`src/rtl/jkdrv_pkg.sv`:
```
// Shared types and constants for the JK pattern driver.
// The state encoding is also exported on the debug port of the interface.
package jkdrv_pkg;

    typedef enum logic [1:0] {
        IDLE  = 2'd0,
        RUN   = 2'd1,
        CHECK = 2'd2
    } state_t;

    // JK excitation pairs, packed as {J, K}.
    localparam logic [1:0] HOLD = 2'b00;
    localparam logic [1:0] SET  = 2'b10;
    localparam logic [1:0] CLR  = 2'b01;

endpackage

```
`src/rtl/jk_pattern_driver_if.sv`:
```
// Bus between the JK pattern driver and its requester / downstream flip-flop.
//
// Handshake: a play request is start=1 seen at a rising edge while busy=0.
// That edge captures pattern. While busy=1, start is ignored: it is neither
// re-captured nor does it extend a run. done pulses for one cycle at the end
// of a run. busy therefore acts as the inverted ready for start.
//
// dbg_state and dbg_qm expose the FSM state and the shadow Q bit for
// checkers. They are not part of the functional interface.
interface jk_pattern_driver_if #(
    parameter int WIDTH = 8
);
    import jkdrv_pkg::*;

    logic             start;
    logic [WIDTH-1:0] pattern;
    logic             j;
    logic             k;
    logic             q_fb;
    logic             busy;
    logic             done;
    logic             mismatch;
    state_t           dbg_state;
    logic             dbg_qm;

    modport master (
        output start, pattern, q_fb,
        input  j, k, busy, done, mismatch, dbg_state, dbg_qm
    );

    modport slave (
        input  start, pattern, q_fb,
        output j, k, busy, done, mismatch, dbg_state, dbg_qm
    );

endinterface

```
`src/rtl/jk_excite.sv`:
```
// JK excitation: picks the {J, K} pair that moves the flip-flop from qm to t.
// J=K=1 (toggle) is never produced.
module jk_excite
    import jkdrv_pkg::*;
(
    input  logic qm,
    input  logic t,
    output logic j,
    output logic k
);

    logic [1:0] jk;

    // Hold when the target already matches the current value,
    // otherwise set or clear toward the target.
    always_comb begin
        jk = HOLD;
        if (qm != t) begin
            jk = t ? SET : CLR;
        end
    end

    assign j = jk[1];
    assign k = jk[0];

endmodule

```
`src/rtl/jk_pattern_driver.sv`:
```
// JK pattern driver.
// The driver replays a captured WIDTH-bit pattern, LSB first, as the Q
// sequence of a downstream JK flip-flop. For each bit it drives J/K from a
// shadow model (qm) of the flip-flop. A run is WIDTH RUN cycles followed by
// one CHECK cycle, in which done is high.
//
// Optional feature: when JKDRV_QCHECK_EN is defined, q_fb is compared with
// qm in every RUN and CHECK cycle. Any disagreement sets the sticky mismatch
// flag. When the macro is undefined, mismatch is tied low.
module jk_pattern_driver
    import jkdrv_pkg::*;
#(
    parameter int WIDTH = 8
) (
    input  logic            clk,
    input  logic            reset,
    jk_pattern_driver_if.slave bus
);

    localparam int CNT_W = (WIDTH > 1) ? $clog2(WIDTH) : 1;
    localparam logic [CNT_W-1:0] CNT_LAST = CNT_W'(WIDTH - 1);

    state_t           state;
    state_t           next_state;
    logic [WIDTH-1:0] sreg;
    logic [CNT_W-1:0] cnt;
    logic             qm;
    logic             t;
    logic             last_bit;
    logic             start_acc;
    logic             ex_j;
    logic             ex_k;
    logic             j_out;
    logic             k_out;
    logic             busy_out;
    logic             done_out;
    logic             mismatch_q;

    assign t        = sreg[0];
    assign last_bit = (cnt == CNT_LAST);

    jk_excite u_excite (
        .qm (qm),
        .t  (t),
        .j  (ex_j),
        .k  (ex_k)
    );

    // State register.
    always_ff @(posedge clk) begin
        if (reset) begin
            state <= IDLE;
        end else begin
            state <= next_state;
        end
    end

    // Next-state logic and the J/K/busy/done outputs.
    // J/K are forced to hold outside RUN.
    always_comb begin
        next_state = state;
        start_acc  = 1'b0;
        j_out      = 1'b0;
        k_out      = 1'b0;
        busy_out   = 1'b0;
        done_out   = 1'b0;
        case (state)
            IDLE: begin
                if (bus.start) begin
                    start_acc  = 1'b1;
                    next_state = RUN;
                end
            end
            RUN: begin
                busy_out = 1'b1;
                j_out    = ex_j;
                k_out    = ex_k;
                if (last_bit) begin
                    next_state = CHECK;
                end
            end
            CHECK: begin
                busy_out   = 1'b1;
                done_out   = 1'b1;
                next_state = IDLE;
            end
            default: begin
                next_state = IDLE;
            end
        endcase
    end

    // Pattern shift register, bit counter and shadow Q.
    // qm is kept between runs. The counter stops at WIDTH-1 and does not wrap.
    always_ff @(posedge clk) begin
        if (reset) begin
            sreg <= '0;
            cnt  <= '0;
            qm   <= 1'b0;
        end else if (start_acc) begin
            sreg <= bus.pattern;
            cnt  <= '0;
        end else if (state == RUN) begin
            qm   <= t;
            sreg <= sreg >> 1;
            if (!last_bit) begin
                cnt <= cnt + CNT_W'(1);
            end
        end
    end

`ifdef JKDRV_QCHECK_EN
    // Sticky feedback check. It is cleared by reset or by an accepted start.
    always_ff @(posedge clk) begin
        if (reset) begin
            mismatch_q <= 1'b0;
        end else if (start_acc) begin
            mismatch_q <= 1'b0;
        end else if ((state != IDLE) && (bus.q_fb != qm)) begin
            mismatch_q <= 1'b1;
        end
    end
`else
    logic unused_q_fb;
    assign unused_q_fb = bus.q_fb;
    assign mismatch_q  = 1'b0;
`endif

    assign bus.j         = j_out;
    assign bus.k         = k_out;
    assign bus.busy      = busy_out;
    assign bus.done      = done_out;
    assign bus.mismatch  = mismatch_q;
    assign bus.dbg_state = state;
    assign bus.dbg_qm    = qm;

endmodule

```
`src/flat_wrapper.sv`:
```
// flat-port wrapper written by rule: the top's interface ports become plain ports
module jk_pattern_driver_flat import jkdrv_pkg::*;
#(
    parameter int WIDTH = 8
)
  (clk, reset, bus_start, bus_pattern, bus_q_fb, bus_j, bus_k, bus_busy, bus_done, bus_mismatch, bus_dbg_state, bus_dbg_qm);
  jk_pattern_driver_if #(.WIDTH(WIDTH)) bus_i ();
  input  logic clk;
  input  logic reset;
  input wire logic [$bits(bus_i.start)-1:0] bus_start;
  input wire logic [$bits(bus_i.pattern)-1:0] bus_pattern;
  input wire logic [$bits(bus_i.q_fb)-1:0] bus_q_fb;
  output wire logic [$bits(bus_i.j)-1:0] bus_j;
  output wire logic [$bits(bus_i.k)-1:0] bus_k;
  output wire logic [$bits(bus_i.busy)-1:0] bus_busy;
  output wire logic [$bits(bus_i.done)-1:0] bus_done;
  output wire logic [$bits(bus_i.mismatch)-1:0] bus_mismatch;
  output wire logic [$bits(bus_i.dbg_state)-1:0] bus_dbg_state;
  output wire logic [$bits(bus_i.dbg_qm)-1:0] bus_dbg_qm;
  assign bus_i.start = bus_start;
  assign bus_i.pattern = bus_pattern;
  assign bus_i.q_fb = bus_q_fb;
  assign bus_j = bus_i.j;
  assign bus_k = bus_i.k;
  assign bus_busy = bus_i.busy;
  assign bus_done = bus_i.done;
  assign bus_mismatch = bus_i.mismatch;
  assign bus_dbg_state = bus_i.dbg_state;
  assign bus_dbg_qm = bus_i.dbg_qm;
  jk_pattern_driver #(.WIDTH(WIDTH)) u_core (.clk(clk), .reset(reset), .bus(bus_i));
endmodule
```
`config.mk`:
```
export PLATFORM = asap7
export DESIGN_NAME = jk_pattern_driver_flat
export DESIGN_NICKNAME = d
export VERILOG_FILES = /design/src/rtl/jkdrv_pkg.sv /design/src/rtl/jk_pattern_driver_if.sv /design/src/rtl/jk_excite.sv /design/src/rtl/jk_pattern_driver.sv /design/src/flat_wrapper.sv
export SDC_FILE = /design/constraint.sdc
export NUM_CORES = 1
export LEC_CHECK = 0
export ABC_AREA = 0
export ABC_CLOCK_PERIOD_IN_PS = 680
export BUFFER_PORTS_ARGS = -buffer_cell BUFx3_ASAP7_75t_R
export CAP_MARGIN = 40
export CORE_MARGIN = 2
export CORE_UTILIZATION = 57
export CORNER = WC
export DETAILED_ROUTE_END_ITERATION = 10
export HOLD_SLACK_MARGIN = 6.0
export PLACE_DENSITY = 0.84
export SLEW_MARGIN = 10
export SYNTH_ARGS = -nofsm -noshare
export SYNTH_HDL_FRONTEND = slang
export SYNTH_SLANG_ARGS = --single-unit
```
`constraint.sdc`:
```
# times in ps, capacitances in fF
create_clock -name clk -period 680 [get_ports clk]
set_input_delay 102 -clock clk [delete_from_list [all_inputs] [get_ports clk]]
set_output_delay 102 -clock clk [all_outputs]
set_load 3 [all_outputs]
```
`asap7_excerpts/config.mk`:
```
# From asap7/config.mk (excerpt)
# A value set with ?= is a default, which the design's own settings replace.
export DONT_USE_CELLS          = *x1p*_ASAP7* *xp*_ASAP7*
export DONT_USE_CELLS          += SDF* ICG*
export PLACE_DENSITY ?= 0.60
export MIN_ROUTING_LAYER       ?= M2
export MIN_CLK_ROUTING_LAYER   ?= M4
export MAX_ROUTING_LAYER       ?= M7
```
`asap7_excerpts/tech.lef`:
```
# From asap7/lef/asap7_tech_1x_201209.lef (excerpt)
LAYER M2
  TYPE ROUTING ;
  DIRECTION HORIZONTAL ;
  WIDTH 0.018 ;
  PITCH 0.045 0.036 ;
END M2
LAYER M3
  TYPE ROUTING ;
  DIRECTION VERTICAL ;
  PITCH 0.036 ;
  WIDTH 0.018 ;
END M3
LAYER M4
  TYPE ROUTING ;
  DIRECTION HORIZONTAL ;
  PITCH 0.048 ;
  WIDTH 0.024 ;
END M4
LAYER M5
  TYPE ROUTING ;
  DIRECTION VERTICAL ;
  PITCH 0.048 ;
  WIDTH 0.024 ;
END M5
LAYER M6
  TYPE ROUTING ;
  DIRECTION HORIZONTAL ;
  PITCH 0.064 ;
  WIDTH 0.032 ;
END M6
LAYER M7
  TYPE ROUTING ;
  DIRECTION VERTICAL ;
  PITCH 0.064 ;
  WIDTH 0.032 ;
  TYPE ROUTING ;
  DIRECTION VERTICAL ;
END M7
# From asap7/lef/asap7sc7p5t_28_R_1x_220121a.lef (excerpt)
SITE asap7sc7p5t
  CLASS CORE ;
  SIZE 0.054 BY 0.270 ;
END asap7sc7p5t
```
`asap7_excerpts/setRC.tcl`:
```
# From asap7/setRC.tcl (excerpt)
# Resistance in kohm and capacitance in fF, per um of wire. Final timing uses extracted values instead.
set_layer_rc -layer M2 -resistance 4.62311E-02 -capacitance 1.84542E-01
set_layer_rc -layer M3 -resistance 3.63251E-02 -capacitance 1.53955E-01
set_layer_rc -layer M4 -resistance 2.03083E-02 -capacitance 1.89434E-01
set_layer_rc -layer M5 -resistance 1.93005E-02 -capacitance 1.71593E-01
set_layer_rc -layer M6 -resistance 1.18619E-02 -capacitance 1.76146E-01
set_layer_rc -layer M7 -resistance 1.25311E-02 -capacitance 1.47030E-01
set_wire_rc -signal -resistance 3.23151E-02 -capacitance 1.73323E-01
set_wire_rc -clock -resistance 5.13971E-02 -capacitance 1.44549E-01
```
`asap7_excerpts/cells.lib`:
```
/* Excerpt of the cell library that the flow read, with its values unchanged. It holds, for a
   selection of cell families, the type with the most instances after synthesis of run 1. It also
   covers part of the worst setup path after layout of run 1. Some of that path's arcs have their
   delay table, with only the index points near the path's slews and loads. All files have the units
   and conditions of the first. Everything else is left out. */
/* asap7/lib/NLDM/asap7sc7p5t_INVBUF_RVT_SS_nldm_220122.lib.gz */
library (asap7sc7p5t_INVBUF_RVT_SS_nldm_211120) {
  delay_model : table_lookup;
  capacitive_load_unit (1,ff);
  leakage_power_unit : "1pW";
  time_unit : "1ps";
  voltage_unit : "1V";
  input_threshold_pct_fall : 50;
  input_threshold_pct_rise : 50;
  nom_temperature : 100;
  nom_voltage : 0.63;
  output_threshold_pct_fall : 50;
  output_threshold_pct_rise : 50;
  slew_lower_threshold_pct_fall : 10;
  slew_lower_threshold_pct_rise : 10;
  slew_upper_threshold_pct_fall : 90;
  slew_upper_threshold_pct_rise : 90;
  operating_conditions (PVT_0P63V_100C) {
    process : 1;
    temperature : 100;
    voltage : 0.63;
  }
  lu_table_template (delay_template_7x7_x1) {
    variable_1 : input_net_transition;
    variable_2 : total_output_net_capacitance;
  }
  cell (BUFx3_ASAP7_75t_R) {
    area : 0.08748;
    pin (Y) {
      direction : output;
      function : "A";
      max_capacitance : 92.16;
      timing () {
        related_pin : "A";
        timing_sense : positive_unate;
        timing_type : combinational;
        cell_rise (delay_template_7x7_x1) {
          index_1 ("20, 40");
          index_2 ("2.88, 5.76");
          values ( \
            "30.8771, 37.5719", \
            "37.6256, 44.2903" \
          );
        }
      }
    }
    pin (A) {
      direction : input;
      capacitance : 0.587707;
      rise_capacitance : 0.587656;
      fall_capacitance : 0.587707;
    }
  }
  cell (INVx1_ASAP7_75t_R) {
    area : 0.04374;
    leakage_power () {
      value : 707.158;
    }
    pin (Y) {
      direction : output;
      function : "!A";
      max_capacitance : 46.08;
    }
    pin (A) {
      direction : input;
      capacitance : 0.578766;
      rise_capacitance : 0.578766;
      fall_capacitance : 0.578112;
    }
  }
}
/* asap7/lib/NLDM/asap7sc7p5t_SEQ_RVT_SS_nldm_220123.lib */
library (asap7sc7p5t_SEQ_RVT_SS_nldm_220123) {
  lu_table_template (delay_template_7x7) {
    variable_1 : input_net_transition;
    variable_2 : total_output_net_capacitance;
  }
  cell (DFFHQNx1_ASAP7_75t_R) {
    area : 0.2916;
    leakage_power () {
      value : 3148.24;
    }
    pin (QN) {
      direction : output;
      function : "IQN";
      max_capacitance : 46.08;
      timing () {
        related_pin : "CLK";
        timing_sense : non_unate;
        timing_type : rising_edge;
        cell_rise (delay_template_7x7) {
          index_1 ("20, 40, 80");
          index_2 ("2.88, 5.76, 11.52");
          values ( \
            "94.5251, 115.641, 153.635", \
            "101.323, 122.435, 160.434", \
            "111.686, 132.8, 170.79" \
          );
        }
      }
    }
    pin (CLK) {
      direction : input;
      capacitance : 0.446638;
      rise_capacitance : 0.446567;
      fall_capacitance : 0.446638;
    }
    pin (D) {
      direction : input;
      capacitance : 0.524726;
      rise_capacitance : 0.524726;
      fall_capacitance : 0.518657;
    }
    ff (IQN,IQNN) {
      clocked_on : "CLK";
      next_state : "!D";
    }
  }
}
/* asap7/lib/NLDM/asap7sc7p5t_SIMPLE_RVT_SS_nldm_211120.lib.gz */
library (asap7sc7p5t_SIMPLE_RVT_SS_nldm_211120) {
  lu_table_template (delay_template_7x7_x1) {
    variable_1 : input_net_transition;
    variable_2 : total_output_net_capacitance;
  }
  cell (AND2x2_ASAP7_75t_R) {
    area : 0.08748;
    pin (Y) {
      direction : output;
      function : "(A * B)";
      max_capacitance : 92.16;
      timing () {
        related_pin : "B";
        timing_sense : positive_unate;
        timing_type : combinational;
        cell_rise (delay_template_7x7_x1) {
          index_1 ("80, 160, 320");
          index_2 ("2.88, 5.76, 11.52");
          values ( \
            "54.1786, 64.3634, 83.3068", \
            "67.081, 77.093, 96.362", \
            "84.0879, 94.6544, 113.627" \
          );
        }
      }
    }
    pin (A) {
      direction : input;
      capacitance : 0.447496;
      rise_capacitance : 0.447496;
      fall_capacitance : 0.437154;
    }
    pin (B) {
      direction : input;
      capacitance : 0.490388;
      rise_capacitance : 0.489888;
      fall_capacitance : 0.490388;
    }
  }
  cell (AND3x1_ASAP7_75t_R) {
    area : 0.08748;
    pin (Y) {
      direction : output;
      function : "(A * B * C)";
      max_capacitance : 46.08;
      timing () {
        related_pin : "C";
        timing_sense : positive_unate;
        timing_type : combinational;
        cell_rise (delay_template_7x7_x1) {
          index_1 ("80, 160, 320");
          index_2 ("0.72, 1.44");
          values ( \
            "47.3412, 53.3992", \
            "56.6691, 63.0106", \
            "70.0145, 76.8904" \
          );
        }
      }
    }
    pin (A) {
      direction : input;
      capacitance : 0.548668;
      rise_capacitance : 0.547046;
      fall_capacitance : 0.548668;
    }
    pin (B) {
      direction : input;
      capacitance : 0.511133;
      rise_capacitance : 0.511133;
      fall_capacitance : 0.501984;
    }
    pin (C) {
      direction : input;
      capacitance : 0.510343;
      rise_capacitance : 0.510343;
      fall_capacitance : 0.499426;
    }
  }
  cell (NAND2x1_ASAP7_75t_R) {
    area : 0.08748;
    leakage_power () {
      value : 1019.9;
    }
    pin (Y) {
      direction : output;
      function : "(!A) + (!B)";
      max_capacitance : 46.08;
    }
    pin (A) {
      direction : input;
      capacitance : 0.924899;
      rise_capacitance : 0.924899;
      fall_capacitance : 0.89242;
    }
    pin (B) {
      direction : input;
      capacitance : 0.924444;
      rise_capacitance : 0.924352;
      fall_capacitance : 0.924444;
    }
  }
}
```
---- Cells and area after synthesis of run 1, for the excerpt's cell types ----
cells by type
  library cell      number  area (sq um)
  DFFHQNx1          14      4.082
  NAND2x1           12      1.050
  INVx1             9       0.394
  AND2x2            8       0.700
  AND3x1            3       0.262
  BUFx3             1       0.087
  other types (18)  44      4.461
  total             91      11.037

---- Worst setup path after layout of run 1, arc by arc ----
Loads are pin plus wire capacitance. Wire resistance can move a delay away from a plain table lookup.
start of the path
  kind .................................... flip-flop to output port
  clock arrival at the launching flip-flop .. 61.0 ps
arc by arc
  library cell  arc        edge in and out  wire delay to the input (ps)  input slew (ps)  fanout  load capacitance (fF)  cell delay (ps)
  DFFHQNx1      CLK to QN  rise to rise     0.0                           39.9             8       8.92                   143.0
  AND2x2        B to Y     rise to rise     0.4                           145.4            13      10.67                  90.6
  AND3x1        C to Y     rise to rise     0.9                           88.2             1       0.67                   47.8
  BUFx3         A to Y     rise to rise     0.1                           20.5             1       3.25                   31.8
end of the path
  data arrival time ....................... 375.9 ps
  data required time ...................... 578.0 ps
  slack ................................... 202.1 ps

==> summary.txt, run 1 <==
status = finished, final reports clean
ANT cells = 0
CTS tree = done
Largest stage delay, worst path = 143 ps
WP data required = 578 ps
hold_sp = reset
# setup viols final = 0
final std cells w/o fill = 131
DR WL/cell = 1.458 µm
Remaining Overflow, GRT = 0
Max VDD drop = 1030 µV
num rows = 15
final core occ = 71.92%
setup_tns = 0 ps
Final Hold Viols = 0
via/cell ratio = 5.656
hold buffers post-CTS = 0
P_leak = 156.4 nW
Clk network pwr share = 27.7%
Worst-Margin Slew = 145.4 ps
P_sw = 0.01124 mW
Vias = 741
FF-to-FF End = u_core.cnt[0]
WP buf/inv = 1
final period utilization = 70.27%
Hold Path Sink = u_core.sreg[0]
Seq. cell area = 4.082 µm²
Max Slew Vio Count = 0
pwr/cell area = 3368 nW/µm²
Mapped Cells = 91
switching share of power = 26.53%
RR Startpoint = u_core.bus.dbg_state[1]
post_cts resized = 0
P_int = 0.03098 mW
Root Driver = BUFx2
routability cong. = 0.4788
syn_nets = 103
ANT nets after route = 0
DR pass1 iterations = 2
most common cell after layout, fill and taps aside = BUFx3
Final Cell Area = 12.58 µm²
area delta synth->final = 14.00%
DPL Wire Length = 151.9 µm
Arr. time, crit path = 376 ps
RSZ-0062 raised after global routing = false
CTS Buf Count = 3
Placed Area = 12.25 µm²
Gate power share = 20.3%
vias in the first global route = 716
CTS sink cnt = 14
final net count = 114
Rel. slew slack = 54.56%
Hold Path Class = input pin to register
Die W = 8.400 µm
Max Fanout on Critical Path = 13
syn_area_per_cell = 0.1213 µm²
dpl cells = 127
die footprint = 70.56 µm²
Worst-Skew Late Latency = 61 ps
Iter 0 DRT Violations = 22
post-synth cell types = 24
sequential share of the synthesized area = 36.99%
largest net degree at the start of global routing = 14
clock tree buffer depth = 2
total power = 0.04238 mW
Startpoint Class = register
Worst Setup End Kind = output pin
critical path cell sequence = AND2x2 -> AND3x1 -> BUFx3
CP delay by family, top = flip-flops
number of I/O pins = 20
Clk pin slew, worst setup/hold paths = 40 ps
Die Y = 8.400 µm
Initial Util = 63.08%
Filler Cell Count = 116
number of port buffers = 17
H-tree levels = 1
post-CTS setup buffer count = 0
FMAX = 2093 MHz
FF-to-FF setup slack = 322 ps
Worst path slowest cell = DFFHQNx1
gr usage total = 3.427%
first-pass GRT wire length = 310 µm
maxcap violations = 0
most frequent cells in the layout = BUFx3 (17), DFFHQNx1 (14), NAND2x1 (12)
DRC = 0
multi-input logic area = 5.118 µm²
Core ar. = 17.50 µm²
Mapped Area = 11.04 µm²
WS Path Type = register to output pin
synth warn = 1
minimum clock period = 477.9 ps
WHS Path Cells = 2
share of layout cells above drive strength 1 = 40.59%
Flop pwr share = 52.0%
final WL = 191 µm
worst reg2reg path depth = 3
Post-Route Skew = 4.498 ps
Synth Register Bits = 14
-- cells in the mapped netlist --
cell      count  area [µm²]
BUFx2         7      0.5103
OR3x1         4      0.3499
AND3x2        1      0.1021
INVx8         1      0.1458
DFFHQNx1     14       4.082
TIELOx1       1     0.04374
NOR2x1        3      0.2624
AND3x1        3      0.2624
OR4x1         1      0.1021
AO32x1        5      0.5832
AO21x1        4      0.3499
AND4x1        2      0.2041
AND2x2        8      0.6998
OR3x2         1      0.1021
INVx5         1      0.1021
OA211x2       2      0.2333
NAND2x1      12       1.050
INVx1         9      0.3937
OR2x2         2      0.1750
AOI21x1       2      0.2333
BUFx3         1     0.08748
OA21x2        4      0.4082
BUFx6f        2      0.2916
BUFx12f       1      0.2624
-- layer usage --
layer / routed length, µm / part of all wire [%] / track usage (%) / vias up
M4: 17 / 8.9 / 1.772 / 10
M5: 9 / 4.7 / 1.136 / 0
M7: 0 / 0 / 0 / -
M2: 77 / 40 / 7.367 / 390
M1: - / - / - / 312
M3: 87 / 46 / 6.452 / 29
M6: 0 / 0 / 0 / 0
-- state kept, by name (all words and copies together) (netlist names) --
name / cells
u_core.bus.dbg_qm: 1
u_core.bus.dbg_state: 2
u_core.cnt: 3
u_core.sreg: 8
-- power by group through the flow --
stage               logic (mW)  registers [mW]  clock network [mW]
floorplan              0.00791          0.0225                   0
global placement       0.00854          0.0228                   0
detailed placement     0.00861          0.0228                   0
CTS                    0.00865          0.0220              0.0120
global route           0.00903          0.0221              0.0126
finish                 0.00860          0.0220              0.0117
-- metrics by stage --
stage | hold slack, ps | setup WS (ps)
global route | 50.91 | 191.8
finish | 53.80 | 202.1
floorplan | 92.08 | 313.7
global placement | 93.98 | 279.3
CTS | 51.85 | 201.4
detailed placement | 96.12 | 277.9
-- cells by family after synthesis --
| kind of cell | count (synthesis) | share of synthesized area [%] |
|---|---|---|
| compound gates | 17 | 16.38 |
| buf+inv | 22 | 16.25 |
| simple gates | 37 | 29.99 |
| flops | 14 | 36.99 |
| other cells | 1 | 0.3963 |
-- worst max-delay path by stage --
stage / depth (start not counted) / startpoint / end / slack [ps]
after floorplan: 5 / u_core.bus.dbg_state[0] / bus_j / 314
after global placement: 3 / u_core.bus.dbg_state[1] / bus_j / 279
after detailed placement: 3 / u_core.bus.dbg_state[1] / bus_k / 278
after CTS: 3 / u_core.bus.dbg_state[1] / bus_k / 201
after global routing: 3 / u_core.bus.dbg_state[1] / bus_k / 192
final: 3 / u_core.bus.dbg_state[1] / bus_k / 202
-- worst reg2reg max path: stages (launching register included) --
cell and delay [ps]:
DFFHQNx1 143, AND3x2 89, NOR2x1 52, OA211x2 72
-- area by class of cell --
class	count	share of cell area, %
inverters	11	5.099
multi-input cells	54	40.67
flip-flops and latches	14	32.45
well taps	30	6.953
repair buffers	17	11.82
clock buffers	4	2.665
tie cells	1	0.3476
Power figures use the tool's default switching activity.
==> run 2, diff against run 1 <==
- ABC_AREA: 0 -> 1
- ABC_CLOCK_PERIOD_IN_PS: 680 -> 430
- CORE_UTILIZATION: 57 -> 49
- PLACE_DENSITY: 0.84 -> 0.76
- clock period: 680 -> 430 ps (I/O delays scaled with it)
==> run 2 against run 1 <==
  * Register-to-register slack worse by 210 ps
  * Via count is 3.5% higher
  * Hold slack worse by 24 ps
  * Area after synthesis is 12% higher
  * Clock skew fell by 0.13 ps
  * Worst setup slack got worse by 190 ps
  * Sequential share of layout area down 4.5 points
  * Critical endpoint unchanged
  * Largest cell class unchanged
  * Largest power group unchanged
==> summary.txt, run 2 <==
Post-Route Skew = 4.370 ps (-0.1279 ps)
# setup viols final = 0 (unchanged)
H-tree levels = 1 (unchanged)
DRT M2 WL = 75 µm (-2.6%)
hold buffers post-CTS = 0 (unchanged)
WP buf/inv = 2 (+1)
share of layout cells above drive strength 1 = 28.45% (-12 points)
Initial Util = 51.33% (-12 points)
first-pass GRT wire length = 332 µm (+7.1%)
final WL = 195 µm (+2.1%)
CP most frequent cell = NOR2x1
Worst-Skew Late Latency = 62 ps (about the same)
via/cell ratio = 5.046 (-11%)
routability cong. = 0.4843 (+1.1%)
CTS Buf Count = 3 (unchanged)
RR Startpoint = u_core.bus.dbg_state[0]
CTS sink cnt = 14 (unchanged)
WS Path Type = register to output pin
most common cell after layout, fill and taps aside = BUFx3
Post-synth top cells = INVx1 (16), NAND2x1 (16), DFFHQNx1 (14)
Die Y = 9.029 µm (+7.5%)
Root Driver = BUFx2
DR WL/cell = 1.283 µm (-12%)
Mapped Cells = 100 (+9.9%)
Worst Setup End Kind = output pin
CTS tree = done
Worst-Margin Slew = 145.0 ps (-0.3782 ps)
die footprint = 81.52 µm² (+16%)
final period utilization = 96.09%
CP delay by family, top = flip-flops
syn_area_per_cell = 0.1239 µm² (+2.2%)
FF-to-FF End = u_core.sreg[7]
ys async rst share = 0% (unchanged)
Filler Cell Count = 150 (+29%)
Synth top area share = 32.94% (-4.0 points)
final net count = 129 (+13%)
Largest stage delay, worst path = 134 ps (-9 ps)
Hold Path Sink = u_core.sreg[0]
worst reg2reg path depth = 4 (+1)
top sig layer = M5
Die W = 9.029 µm (+7.5%)
Startpoint Class = register
Synth Register Bits = 14 (unchanged)
largest reg by FF count = u_core.sreg
synth warn = 1 (unchanged)
setup_tns = 0 ps (unchanged)
Main synth FF type = DFFHQNx1
Remaining Overflow, GRT = 0 (unchanged)
max reg flops = 8 (unchanged)
maxcap violations = 0 (unchanged)
Worst path slowest cell = DFFHQNx2
Iter 0 DRT Violations = 11 (-50%)
post-synth cell types = 26 (+8.3%)
syn_nets = 112 (+8.7%)
DPL Wire Length = 160.9 µm (+5.9%)
FF-to-FF setup slack = 110 ps (-213 ps)
Arr. time, crit path = 349 ps (-27 ps)
M4 Wirelength = 21 µm (+24%)
M3 Routed Length = 84 µm (-3.4%)
status = finished, final reports clean
largest net degree at the start of global routing = 13 (-1)
RSZ-0062 raised after global routing = false
Clk pin slew, worst setup/hold paths = 39 ps (-2 ps)
pwr/cell area = 5029 nW/µm² (+49%)
Max Fanout on Critical Path = 6 (-7)
minimum clock period = 413.2 ps
DRC = 0 (unchanged)
Mapped Area = 12.39 µm² (+12%)
multi-input logic area = 6.751 µm² (+32%)
num rows = 18 (+3)
Hold Path Class = input pin to register
ANT nets after route = 0 (unchanged)
worst hold slack = 29.49 ps (-24.31 ps)
Core ar. = 24.14 µm² (+38%)
DR pass1 iterations = 2 (unchanged)
FMAX = 2420 MHz
vias in the first global route = 786 (+9.8%)
WP data required = 366 ps (-212 ps)
critical path cell sequence = INVx3 -> NOR2x1 -> NAND2x1 -> NOR2x1 -> BUFx3
number of I/O pins = 20 (unchanged)
ANT cells = 0 (unchanged)
P_leak = 158.0 nW (+1.1%)
Seq. cell area = 4.097 µm² (+0.36%)
Rel. slew slack = 54.67% (+0.12 points)
gr usage total = 3.225% (-0.20 points)
WHS Path Cells = 3 (+1)
main area contributors after synthesis = DFFHQNx1 (33%), NAND2x1 (11%), AOI21x1 (8.5%)
area delta synth->final = 18.47%
number of port buffers = 17 (unchanged)
hold_sp = bus_pattern[0]
clock tree buffer depth = 2 (unchanged)
Final Hold Viols = 0 (unchanged)
Vias = 767 (+3.5%)
sequential share of the synthesized area = 32.94% (-4.0 points)
Max VDD drop = 1983 µV (+93%)
most frequent cells in the layout = BUFx3 (17), INVx1 (16), NAND2x1 (16)
Max Slew Vio Count = 0 (unchanged)
cell taking the most area after synthesis = DFFHQNx1
## run 2: report_power, final
group | switching, mW | internal (mW)
clock network | 0.00944 | 0.00886
logic | 0.0120 | 0.00793
registers | 0.00218 | 0.0333
total | 0.0236 | 0.0501
## run 2: cells by family (layout without fill, tap and decap cells)
family / count (synthesis) / in the layout / synth area share [%]
other cells: 1 / 1 / 0.3529
flops: 14 / 14 / 32.94
simple gates: 41 / 41 / 35.06
buf+inv: 24 / 40 / 12.24
compound gates: 20 / 20 / 19.41
## run 2: how the worst max path moves through the flow
stage,startpoint,endpoint,cells after the start
2_1_floorplan,u_core.bus.dbg_state[0],u_core.sreg[7],4
3_3_place_gp,u_core.bus.dbg_state[1],bus_k,5
3_5_place_dp,u_core.bus.dbg_state[1],bus_k,5
4_1_cts,u_core.bus.dbg_state[1],bus_k,5
5_1_grt,u_core.bus.dbg_state[1],bus_k,5
6_report,u_core.bus.dbg_state[1],bus_k,5
## run 2: stage by stage
| step | util, % | setup WS, ps | cell area [µm²] | power, mW | instances |
|---|---|---|---|---|---|
| after floorplan | - | 125.5 | 12.39 | 0.05341 | 100 |
| after global placement | 59.36 | 89.04 | 14.33 | 0.05669 | 148 |
| after detailed placement | 59.36 | 82.64 | 14.33 | 0.05697 | 148 |
| after CTS | 60.75 | 7.130 | 14.67 | 0.07437 | 152 |
| after global routing | 60.81 | 0.2412 | 14.68 | 0.07676 | 152 |
| final | 60.81 | 16.80 | 14.68 | 0.07384 | 152 |
## run 2: area by class of cell
type                       instances  area share [%]
clock buffer                       4           2.284
inverter                          19           6.256
multi-input combinational         61           45.98
sequential                        14           27.90
tap                               36           7.150
tie                                1          0.2979
timing repair buffer              17           10.13
## run 2: repair_timing
item / CTS / global route
setup buffers: 0 / 0
gates resized for setup: 0 / 1
endpoints found under the setup margin: 0 / 2
## run 2: tightest hold or removal path, cell delays in order
cell	delay (ps)
BUFx3	22
AOI21x1	16
AOI21x1	13
## run 2: metal layers
layer / track usage, % / vias to the layer above
M7: 0 / -
M6: 0 / 0
M5: 2.081 / 0
M4: 1.899 / 13
M3: 5.616 / 32
M2: 6.410 / 383
M1: - / 339
